===== config.mk =====
export PLATFORM = asap7
export DESIGN_NAME = vga_timing
export DESIGN_NICKNAME = d
export VERILOG_FILES = /design/src/rtl/vga_pkg.sv /design/src/rtl/vga_timing.sv
export SDC_FILE = /design/constraint.sdc
export NUM_CORES = 1
export LEC_CHECK = 0
export BUFFER_PORTS_ARGS = -buffer_cell BUFx2_ASAP7_75t_R
export CAP_MARGIN = 10
export CORE_AREA = 1 1 7.6 9.5
export CORNER = TC
export DETAILED_ROUTE_END_ITERATION = 6
export DIE_AREA = 0 0 8.6 10.5
export GPL_TIMING_DRIVEN = 0
export PLACE_DENSITY = 0.9
export SLEW_MARGIN = 20
export SYNTH_ARGS = -nofsm -noshare
export SYNTH_HDL_FRONTEND = slang
export SYNTH_SLANG_ARGS = --single-unit

===== constraint.sdc =====
# times in ps, capacitances in fF
create_clock -name clk -period 515 [get_ports clk]
set_input_delay 103 -clock clk [delete_from_list [all_inputs] [get_ports clk]]
set_output_delay 103 -clock clk [all_outputs]
set_load 2 [all_outputs]

===== src/rtl/vga_pkg.sv =====
// Shared 1024x768@60 raster timing constants and the raster bus type
// consumed by every stage of the video pipeline.
package vga_pkg;

    localparam int CNT_W = 11;

    localparam int HOR_BLANK_START = 1024;
    localparam int HOR_SYNC_START  = 1048;
    localparam int HOR_SYNC_END    = 1183;
    localparam int HOR_TOTAL       = 1344;

    localparam int VER_BLANK_START = 768;
    localparam int VER_SYNC_START  = 771;
    localparam int VER_SYNC_END    = 776;
    localparam int VER_TOTAL       = 806;

    typedef struct packed {
        logic [CNT_W-1:0] hcount;
        logic [CNT_W-1:0] vcount;
        logic             hsync;
        logic             vsync;
        logic             hblnk;
        logic             vblnk;
    } raster_t;

endpackage


===== src/rtl/vga_timing.sv =====
// Free-running raster timing generator; every output is a flop and the
// flags are decoded from the next position so they never skew the counters.
module vga_timing
    import vga_pkg::*;
#(
    parameter int FRAME_CNT_W  = 8,
    parameter int H_TOTAL      = HOR_TOTAL,
    parameter int H_BLANK      = HOR_BLANK_START,
    parameter int H_SYNC_START = HOR_SYNC_START,
    parameter int H_SYNC_END   = HOR_SYNC_END,
    parameter int V_TOTAL      = VER_TOTAL,
    parameter int V_BLANK      = VER_BLANK_START,
    parameter int V_SYNC_START = VER_SYNC_START,
    parameter int V_SYNC_END   = VER_SYNC_END
) (
    input  logic                   clk,
    input  logic                   rst_n,
    input  logic                   en,
    output logic [CNT_W-1:0]       hcount,
    output logic [CNT_W-1:0]       vcount,
    output logic                   hsync,
    output logic                   vsync,
    output logic                   hblnk,
    output logic                   vblnk,
    output logic                   frame_start,
    output logic [FRAME_CNT_W-1:0] frame_cnt
);

    localparam logic [CNT_W-1:0] H_LAST = CNT_W'(H_TOTAL - 1);
    localparam logic [CNT_W-1:0] H_BLK  = CNT_W'(H_BLANK);
    localparam logic [CNT_W-1:0] H_SS   = CNT_W'(H_SYNC_START);
    localparam logic [CNT_W-1:0] H_SE   = CNT_W'(H_SYNC_END);
    localparam logic [CNT_W-1:0] V_LAST = CNT_W'(V_TOTAL - 1);
    localparam logic [CNT_W-1:0] V_BLK  = CNT_W'(V_BLANK);
    localparam logic [CNT_W-1:0] V_SS   = CNT_W'(V_SYNC_START);
    localparam logic [CNT_W-1:0] V_SE   = CNT_W'(V_SYNC_END);

    raster_t                raster_q, raster_d;
    logic                   frame_start_q, frame_start_d;
    logic [FRAME_CNT_W-1:0] frame_cnt_q, frame_cnt_d;

    always_comb begin
        raster_d      = raster_q;
        frame_start_d = 1'b0;
        frame_cnt_d   = frame_cnt_q;
        if (raster_q.hcount == H_LAST) begin
            raster_d.hcount = '0;
            if (raster_q.vcount == V_LAST) begin
                raster_d.vcount = '0;
                frame_start_d   = 1'b1;
                frame_cnt_d     = frame_cnt_q + FRAME_CNT_W'(1);
            end else begin
                raster_d.vcount = raster_q.vcount + CNT_W'(1);
            end
        end else begin
            raster_d.hcount = raster_q.hcount + CNT_W'(1);
        end
        // Decode from the next position so flags line up with counters.
        raster_d.hblnk = (raster_d.hcount >= H_BLK);
        raster_d.vblnk = (raster_d.vcount >= V_BLK);
        raster_d.hsync = (raster_d.hcount >= H_SS) &&
                         (raster_d.hcount <= H_SE);
        raster_d.vsync = (raster_d.vcount >= V_SS) &&
                         (raster_d.vcount <= V_SE);
    end

    always_ff @(posedge clk or negedge rst_n) begin
        if (!rst_n) begin
            raster_q      <= '0;
            frame_start_q <= 1'b0;
            frame_cnt_q   <= '0;
        end else if (en) begin
            raster_q      <= raster_d;
            frame_start_q <= frame_start_d;
            frame_cnt_q   <= frame_cnt_d;
        end
    end

    assign hcount      = raster_q.hcount;
    assign vcount      = raster_q.vcount;
    assign hsync       = raster_q.hsync;
    assign vsync       = raster_q.vsync;
    assign hblnk       = raster_q.hblnk;
    assign vblnk       = raster_q.vblnk;
    assign frame_start = frame_start_q;
    assign frame_cnt   = frame_cnt_q;

endmodule


==> out/qor.yml, run 1 <==
crit_type: "reg -> reg"
min_period_ps: 431
port_buffers: 36
critical-path-top-delay-family: "simple AND/OR/NAND/NOR gates"
ys_top_cells_by_area: "DFFASRHQNx1, XNOR2x2, INVx1"
yosys-top-cells-count: "INVx1, DFFASRHQNx1, XNOR2x2"
synth-warning-count: 1
critPathMaxFanout: 6
hp-class: "reg -> reg"
ctsHoldBuffers: 0
preCtsSetupSlack_ps: 88.5
fp.dieH_um: 10.5
min_to: "frame_cnt[7]$_DFFE_PN0P_"
worst-endpoint-required_ps: 550
ant_nets: 0
grt_util_all_layers_pct: 7.84
cap_violations: 0
netlist_area_um2: 30.0
drv_slew: 0
p_leak_nw: 25.8
finalWorstSetupSlack_ps: 83.6
netlist_instances: 218
finalClockSkew_ps: 5.41
grt-ovfl-total: 0
core-area_um2: 54.7
viasPerCell: 6.24
dp_hpwl_um: 422
hp-start: "frame_cnt[7]$_DFFE_PN0P_"
cp_cell_sequence: "OR5x1 > OR2x2 > OR3x1 > OR5x1 > OR4x1 > OR3x1 > XNOR2x1"
remaining_drc_errors: 0
io_pins: 38
hold_depth: 2
diodes: 0
drt-total-wl_um: 554
yosysTopAreaCell: "DFFASRHQNx1"
fmax_ghz: 2.32
grt_pass1_vias: 2100
setup_violations: 0
gr-usage-m2_pct: 15.5
die_area_um2: 90.3
drive_gt1_share_pct: 32.2
reg2reg_to: "frame_cnt[7]$_DFFE_PN0P_"
status: "finished clean"
ys_seq_area_share_pct: 43.0
synth_async_sr_flop_share_pct: 100
synth.distinct_cells: 29
yosysMostFrequentCell: "INVx1"
fin_tns_setup_ps: 0
finalHoldViolCount: 0
postCtsSetupRepairBufs: 0
die_x_um: 8.60
start_kind: "flop"
path_buf_inv: 0
worst-r2r-setup-slack_ps: 84
slew_headroom_pct: 54.1
gp_congestion: 0.501
multiInputGateArea_um2: 14.4
ir_drop_v: 0.00133
cp.arrival_ps: 466
fill_cells: 293
fin_nets: 297
grt_max_degree: 35
netlist.area_leader.share_pct: 43.0
cts_tree: "built"
drtIter0Drc: 43
cts_buffers: 5
syn_avg_cell_area_um2: 0.137
cts.path.max_buffers: 2
reg2reg_from: "hcount[3]$_DFFE_PN0P_"
reg2reg_depth: 7
ys.flop_type: "DFFASRHQNx1"
clkTransAtPathRegs_ps: 33
area_delta_synth_final_pct: 22.3
wl_per_cell_um: 1.55
std_cell_rows: 31
clock-sinks: 34
timing.final.crit_share_pct: 83.8
worst_path_largest_cell_delay_ps: 86
start_util_pct: 54.8
powerDensity_nw_per_um2: 6630
seq_area_um2: 12.9
slowest_stage: "DFFASRHQNx1"
dr.pass1.iters: 3
worst_pin_slew_ps: 147
ys_ff_latch: 34
grtUsagem3_pct: 17.4
cts_resized: 0
top_usage_layer: "M3"
insertion_delay_ps: 52
cts-root-buf: "BUFx2"
end_kind: "flop"
grt_pass1_wl_um: 929
rsz0062_at_grt: "no"
grt_use_m4_pct: 2.37
vias: 2226
htreeDepth: 2
-- power by group --
part | internal [W] | total (W) | switching (W)
registers | 0.0000834 | 0.0000997 | 0.0000163
clock network | 0.0000263 | 0.0000525 | 0.0000262
logic | 0.0000437 | 0.0000906 | 0.0000469
-- worst max-delay path by stage --
stage                                from                  endpoint  cells past startpoint
finish              hcount[3]$_DFFE_PN0P_  frame_cnt[7]$_DFFE_PN0P_                      7
detailed placement  hcount[3]$_DFFE_PN0P_  frame_cnt[7]$_DFFE_PN0P_                      7
global route        hcount[3]$_DFFE_PN0P_  frame_cnt[7]$_DFFE_PN0P_                      7
CTS                 hcount[3]$_DFFE_PN0P_  frame_cnt[7]$_DFFE_PN0P_                      7
floorplan           hcount[3]$_DFFE_PN0P_  frame_cnt[7]$_DFFE_PN0P_                      7
global placement    hcount[3]$_DFFE_PN0P_  frame_cnt[7]$_DFFE_PN0P_                      7
-- registers in the layout (all words and copies together), names as in the netlist --
name and count:
hcount 11, vcount 11, frame_cnt 8, frame_start 1
hsync 1, vblnk 1, vsync 1
-- stage by stage --
step,total power (W),cells,hold slack [ps],instance area (um^2),util [%]
after CTS,0.000244,357,65.2,36.7,67.0
after floorplan,0.000168,251,64.9,31.4,-
after global routing,0.000251,357,67.6,36.7,67.0
after detailed placement,0.000193,349,66.2,35.8,65.5
after global placement,0.000191,349,65.3,35.8,65.5
final,0.000243,357,64.6,36.7,67.0
-- placed cells by master, fill, tap and decap left out, types with 6 or more instances in the layout --
master       synthesis  routed
AND2x2               8       8
AND3x1              10      10
AO21x1              11      11
BUFx2               13      55
DFFASRHQNx1         34      34
INVx1               39      39
NAND2x1              6       6
NOR2x1               8       8
OAI21x1             12      12
OR3x1               14      14
OR4x1               10      10
TIEHIx1              1      34
XNOR2x2             16      16
-- final cells by class --
cell class	instances	share of cell area (%)
Buffer	13	2.59
Sequential cell	34	35.2
Inverter	39	4.65
Tie cell	34	4.06
Timing Repair Buffer	36	7.16
Clock buffer	8	2.23
Multi-Input combinational cell	131	39.2
Tap cell	62	4.93
-- cell families after synthesis --
kind of cell	count (synthesis)	synth area share [%]
buffers and inverters	52	8.86
XOR/XNOR	18	9.68
other	1	0.146
AO/OA/AOI/OAI	41	15.9
flip-flops	34	43.0
AND/OR/NAND/NOR	72	22.4
-- worst reg2reg max path, stage delays in order (launching register included) --
cell and delay, ps:
DFFASRHQNx1 86, OR5x1 71, OR2x2 36, OR3x1 47, OR5x1 67, OR4x1 52, OR3x1 40, XNOR2x1 15
-- metal layers --
metal | part of all wire (%) | routed length [um]
M2 | 33 | 184
M3 | 55 | 303
M4 | 8.1 | 45
M5 | 3.6 | 20
M6 | 0 | 0
M7 | 0 | 0
No activity file was read; power rests on OpenSTA's default activity.
==> run 2: changes to the inputs <==
Clock period 515 ps to 410 ps, I/O delays scaled along.
==> out/qor.yml, run 2 (synthesized netlist as in run 1, its figures left out) <==
hp-class: "in -> async"  # was reg -> reg
critPathLaunch: "hcount[1]$_DFFE_PN0P_"  # was hcount[3]$_DFFE_PN0P_
vias: 2301  # was 2,226
drt-total-wl_um: 566  # was 554 um
cts_resized: 0  # unchanged
fin_area_um2: 37.3  # was 36.7 um^2
worst_pin_slew_ps: 146  # was 147 ps
grt_pass1_vias: 2105  # was 2,100
min_period_ps: 401  # was 431 ps
grt_max_degree: 35  # unchanged
placed_area_um2: 35.8  # unchanged
grt_pass1_wl_um: 939  # was 929 um
start_kind: "flop"  # unchanged
worstSetupEndpoint: "frame_cnt[7]$_DFFE_PN0P_"  # unchanged
worst-r2r-setup-slack_ps: 9  # was 84 ps
wl_m4_um: 49  # was 45 um
fin_tns_setup_ps: 0  # unchanged
remaining_drc_errors: 0  # unchanged
grt_util_all_layers_pct: 7.94  # was 7.84%
diodes: 0  # unchanged
p_leak_nw: 26.7  # was 25.8 nW
gp_congestion: 0.501  # unchanged
seq_area_um2: 12.9  # unchanged
final_common_cell: "BUFx2"  # unchanged
crit_type: "reg -> reg"  # unchanged
fmax_ghz: 2.49  # was 2.32 GHz
finalClockSkew_ps: 5.74  # was 5.41 ps
topRoutingLayerUsed: "M5"  # unchanged
preCtsSetupSlack_ps: -16.5  # was 88.5 ps
powerDensity_nw_per_um2: 8530  # was 6630 nW/um^2
htreeDepth: 2  # unchanged
end_kind: "flop"  # unchanged
finalWorstSetupSlack_ps: 9.17  # was 83.6 ps
final_cell_mix: "BUFx2, INVx1, DFFASRHQNx1, TIEHIx1, XNOR2x2"  # unchanged
port_buffers: 36  # unchanged
setup_violations: 0  # unchanged
drive_gt1_share_pct: 33.8  # was 32.2%
cap_violations: 0  # unchanged
die_x_um: 8.60  # unchanged
cts_buffers: 5  # unchanged
multiInputGateArea_um2: 14.4  # unchanged
drv_slew: 0  # unchanged
io_pins: 38  # unchanged
reg2reg_to: "frame_cnt[7]$_DFFE_PN0P_"  # unchanged
critPathMaxFanout: 6  # unchanged
cts-root-buf: "BUFx2"  # unchanged
rsz0062_at_grt: "no"  # unchanged
cts_tree: "built"  # unchanged
dp_hpwl_um: 422  # unchanged
holdWs_ps: 51.1  # was 64.6 ps
die_area_um2: 90.3  # unchanged
ant_nets: 0  # unchanged
core-area_um2: 54.7  # unchanged
fin_nets: 304  # was 297
finalHoldViolCount: 0  # unchanged
cp.arrival_ps: 436  # was 466 ps
fp.dieH_um: 10.5  # unchanged
drtIter0Drc: 42  # was 43
reg2reg_from: "hcount[1]$_DFFE_PN0P_"  # was hcount[3]$_DFFE_PN0P_
wl_per_cell_um: 1.55  # about the same
dr.pass1.iters: 2  # was 3
clkTransAtPathRegs_ps: 33  # about the same
finish.utilization_pct: 68.1  # was 67.0%
viasPerCell: 6.32  # was 6.24
wl_m3_um: 307  # was 303 um
clock-sinks: 34  # unchanged
area_delta_synth_final_pct: 24.4  # was 22.3%
ir_drop_v: 0.00190  # was 0.00133 V
wl_m2_um: 188  # was 184 um
std_cell_rows: 31  # unchanged
start_util_pct: 54.8  # unchanged
reg2reg_depth: 7  # unchanged
timing.final.crit_share_pct: 97.8  # was 83.8%
grt-ovfl-total: 0  # unchanged
status: "finished clean"  # unchanged
fill_cells: 290  # was 293
slew_headroom_pct: 54.3  # was 54.1%
insertion_delay_ps: 52  # about the same
cts.path.max_buffers: 2  # unchanged
worst-endpoint-required_ps: 445  # was 550 ps
==> run 2: cell types whose count changed in the layout (fill, tap and decap cells not counted), sizes merged <==
cell / before / now
BUF: 57 / 64
==> run 2: critical path, cell delays in order, from the launching register on <==
cell         delay, ps
DFFASRHQNx1         67
OR5x1               62
OR2x2               33
OR3x1               47
OR5x1               66
OR4x1               52
OR3x1               40
XNOR2x1             15
==> run 2: timing repair <==
action                                  CTS  global route
pin swaps                                 0             1
endpoints found under the setup margin    2             2
hold buffers                              0             0
setup buffers                             4             3
==> run 2: metal layers <==
metal | up-vias | track usage, %
M4 | 29 | 2.42
M1 | 861 | -
M5 | 0 | 2.66
M3 | 146 | 17.7
M2 | 1265 | 15.7
M7 | - | 0
M6 | 0 | 0
==> run 2: how the worst min path moves through the flow <==
stage	start	endpoint	slack, ps	cells past startpoint
6_report	rst_n	vblnk$_DFFE_PN0P_	51	1
3_3_place_gp	frame_cnt[7]$_DFFE_PN0P_	frame_cnt[7]$_DFFE_PN0P_	65	2
5_1_grt	rst_n	vcount[10]$_DFFE_PN0P_	54	1
4_1_cts	rst_n	vcount[10]$_DFFE_PN0P_	53	1
2_1_floorplan	rst_n	frame_cnt[0]$_DFFE_PN0P_	61	0
3_5_place_dp	frame_cnt[7]$_DFFE_PN0P_	frame_cnt[7]$_DFFE_PN0P_	66	2
==> run 2: per-stage QoR <==
step | power, W | std cells
global placement | 0.000240 | 349
CTS | 0.000315 | 361
floorplan | 0.000211 | 251
finish | 0.000318 | 364
detailed placement | 0.000242 | 349
global route | 0.000328 | 364
==> run 2: cell type report <==
class                   instances  area share [%]
well taps                      62            4.85
clock buffers                   8            2.19
tie cells                      34            3.99
inverters                      39            4.58
repair buffers                 43            8.69
flip-flops and latches         34            34.6
plain buffers                  13            2.54
multi-input cells             131            38.6
==> run 2: power breakdown <==
group | switching [W] | internal [W] | total, W
clock | 0.0000333 | 0.0000331 | 0.0000664
combinational | 0.0000683 | 0.0000643 | 0.000133
sequential | 0.0000142 | 0.000105 | 0.000119
total | 0.000116 | 0.000202 | 0.000318
==> run 3: changes to the inputs <==
Settings changed: CORE_AREA 1 1 7.6 9.5 to 1 1 9.3 7.8, DIE_AREA 0 0 8.6 10.5 to 0 0 10.3 8.8, HOLD_SLACK_MARGIN set to 15.0.
==> out/qor.yml, run 3 (synthesized netlist as in run 1, its figures left out) <==
status: "finished clean"  # unchanged
cp_common_cell: "OR4x1"
worst_path_largest_cell_delay_ps: 63  # was 67 ps
wl_per_cell_um: 1.70  # was 1.55 um
crit_type: "reg -> reg"  # unchanged
final_cell_mix: "BUFx2, INVx1, DFFASRHQNx1, TIEHIx1, XNOR2x2"  # unchanged
die_x_um: 10.3  # was 8.60 um
path_buf_inv: 1  # was 0
cp.arrival_ps: 433  # was 436 ps
finalClockSkew_ps: 5.17  # was 5.74 ps
dp_hpwl_um: 440  # was 422 um
dr.pass1.iters: 4  # was 2
finalHoldViolCount: 0  # unchanged
p_leak_nw: 26.8  # was 26.7 nW
timing.final.crit_share_pct: 97.4  # was 97.8%
fin_nets: 303  # was 304
critical-path-top-delay-family: "simple AND/OR/NAND/NOR gates"  # unchanged
min_period_ps: 400  # was 401 ps
hp-class: "in -> async"  # unchanged
viasPerCell: 6.69  # was 6.32
drv_slew: 0  # unchanged
cts_buffers: 5  # unchanged
critPathMaxFanout: 9  # was 6
cap_violations: 0  # unchanged
io_pins: 38  # unchanged
powerDensity_nw_per_um2: 8720  # was 8530 nW/um^2
diodes: 0  # unchanged
drt-total-wl_um: 595  # was 566 um
grt_util_all_layers_pct: 8.36  # was 7.94%
layout.cells.non_filler: 349  # was 364
drtIter0Drc: 36  # was 42
cp_cell_sequence: "BUFx2 > NAND2x1 > OR4x1 > OR3x2 > OR5x1 > OR4x1 > OR3x1 > XNOR2x1"  # was OR5x1 > OR2x2 > OR3x1 > OR5x1 > OR4x1 > OR3x1 > XNOR2x1
rsz0062_at_grt: "no"  # unchanged
insertion_delay_ps: 53  # was 52 ps
final_common_cell: "BUFx2"  # unchanged
vias: 2335  # was 2,301
slowest_stage: "OR5x1"  # was DFFASRHQNx1
fin_tns_setup_ps: 0  # unchanged
slew_headroom_pct: 50.0  # was 54.3%
end_kind: "flop"  # unchanged
htreeDepth: 2  # unchanged
die_area_um2: 90.6  # was 90.3 um^2
worst_pin_slew_ps: 160  # was 146 ps
start_kind: "flop"  # unchanged
gp_congestion: 0.534  # was 0.501
std_cell_rows: 24  # was 31
port_buffers: 36  # unchanged
drive_gt1_share_pct: 33.9  # was 33.8%
cts_tree: "built"  # unchanged
remaining_drc_errors: 0  # unchanged
ir_drop_v: 0.00186  # was 0.00190 V
setup_violations: 0  # unchanged
worst-endpoint-required_ps: 444  # was 445 ps
area_delta_synth_final_pct: 23.0  # was 24.4%
clkTransAtPathRegs_ps: 32  # was 33 ps
core-area_um2: 53.5  # was 54.7 um^2
fp.dieH_um: 8.80  # was 10.5 um
grt-ovfl-total: 0  # unchanged
start_util_pct: 56.0  # was 54.8%
cts-root-buf: "BUFx2"  # unchanged
grt_pass1_wl_um: 976  # was 939 um
fmax_ghz: 2.50  # was 2.49 GHz
dp.cells: 335  # was 349
ant_nets: 0  # unchanged
cts.path.max_buffers: 2  # unchanged
grt_max_degree: 35  # unchanged
grt_pass1_vias: 2127  # was 2,105
clock-sinks: 34  # unchanged
run 3: path summary, 6_finish.rpt:
check | start | endpoint | slack (ps) | cells after the start
worst max-delay path | hcount[6]$_DFFE_PN0P_ | frame_cnt[7]$_DFFE_PN0P_ | 10 | 8
worst min-delay path | rst_n | frame_cnt[4]$_DFFE_PN0P_ | 48 | 1
worst max register to register | hcount[6]$_DFFE_PN0P_ | frame_cnt[7]$_DFFE_PN0P_ | 10 | 8
worst min register to register | frame_cnt[7]$_DFFE_PN0P_ | frame_cnt[7]$_DFFE_PN0P_ | 66 | 2
max in group asynchronous | rst_n | vcount[8]$_DFFE_PN0P_ | 320 | 1
min in group clk | frame_cnt[7]$_DFFE_PN0P_ | frame_cnt[7]$_DFFE_PN0P_ | 66 | 2
run 3: metal layers:
layer / up-vias / global-route usage, % / wire (um)
M7: - / 0 / 0
M6: 0 / 0 / 0
M5: 0 / 2.69 / 18
M4: 32 / 2.82 / 58
M3: 169 / 17.4 / 307
M2: 1275 / 17.7 / 212
M1: 859 / - / -
run 3: where the power goes:
part           total [W]  internal (W)  switching [W]
combinational   0.000132     0.0000635      0.0000685
clock          0.0000698     0.0000367      0.0000331
sequential      0.000120      0.000105      0.0000148
run 3: cell type report:
cell class	instances	area [um^2]
Tie cell	34	1.49
Multi-Input combinational cell	131	14.4
Inverter	39	1.71
Fill cell	283	16.7
Sequential cell	34	12.9
Buffer	13	0.948
Clock buffer	8	0.889
Timing Repair Buffer	42	3.15
Tap cell	48	1.40
run 3: timing repair:
action                     CTS  global route
resized for setup            0             1
hold buffers                 0             0
pin swaps                    0             1
setup endpoints to repair    2             2
setup buffers                3             3
run 3: worst register-to-register path, stage delays in order (launching register included):
cell	delay, ps
DFFASRHQNx1	61
BUFx2	34
NAND2x1	16
OR4x1	48
OR3x2	49
OR5x1	64
OR4x1	52
OR3x1	40
XNOR2x1	16
run 3: metrics by stage:
stage,utilization [%],cell area [um^2],hold slack (ps),total power [W],setup WS [ps]
after floorplan,-,31.4,60.8,0.000211,6.10
after global placement,66.2,35.4,65.4,0.000240,-14.9
after CTS,68.3,36.6,52.4,0.000318,1.80
after global routing,68.8,36.9,52.7,0.000331,1.40
final,68.8,36.9,48.4,0.000321,10.5
after detailed placement,66.2,35.4,66.9,0.000243,-17.8
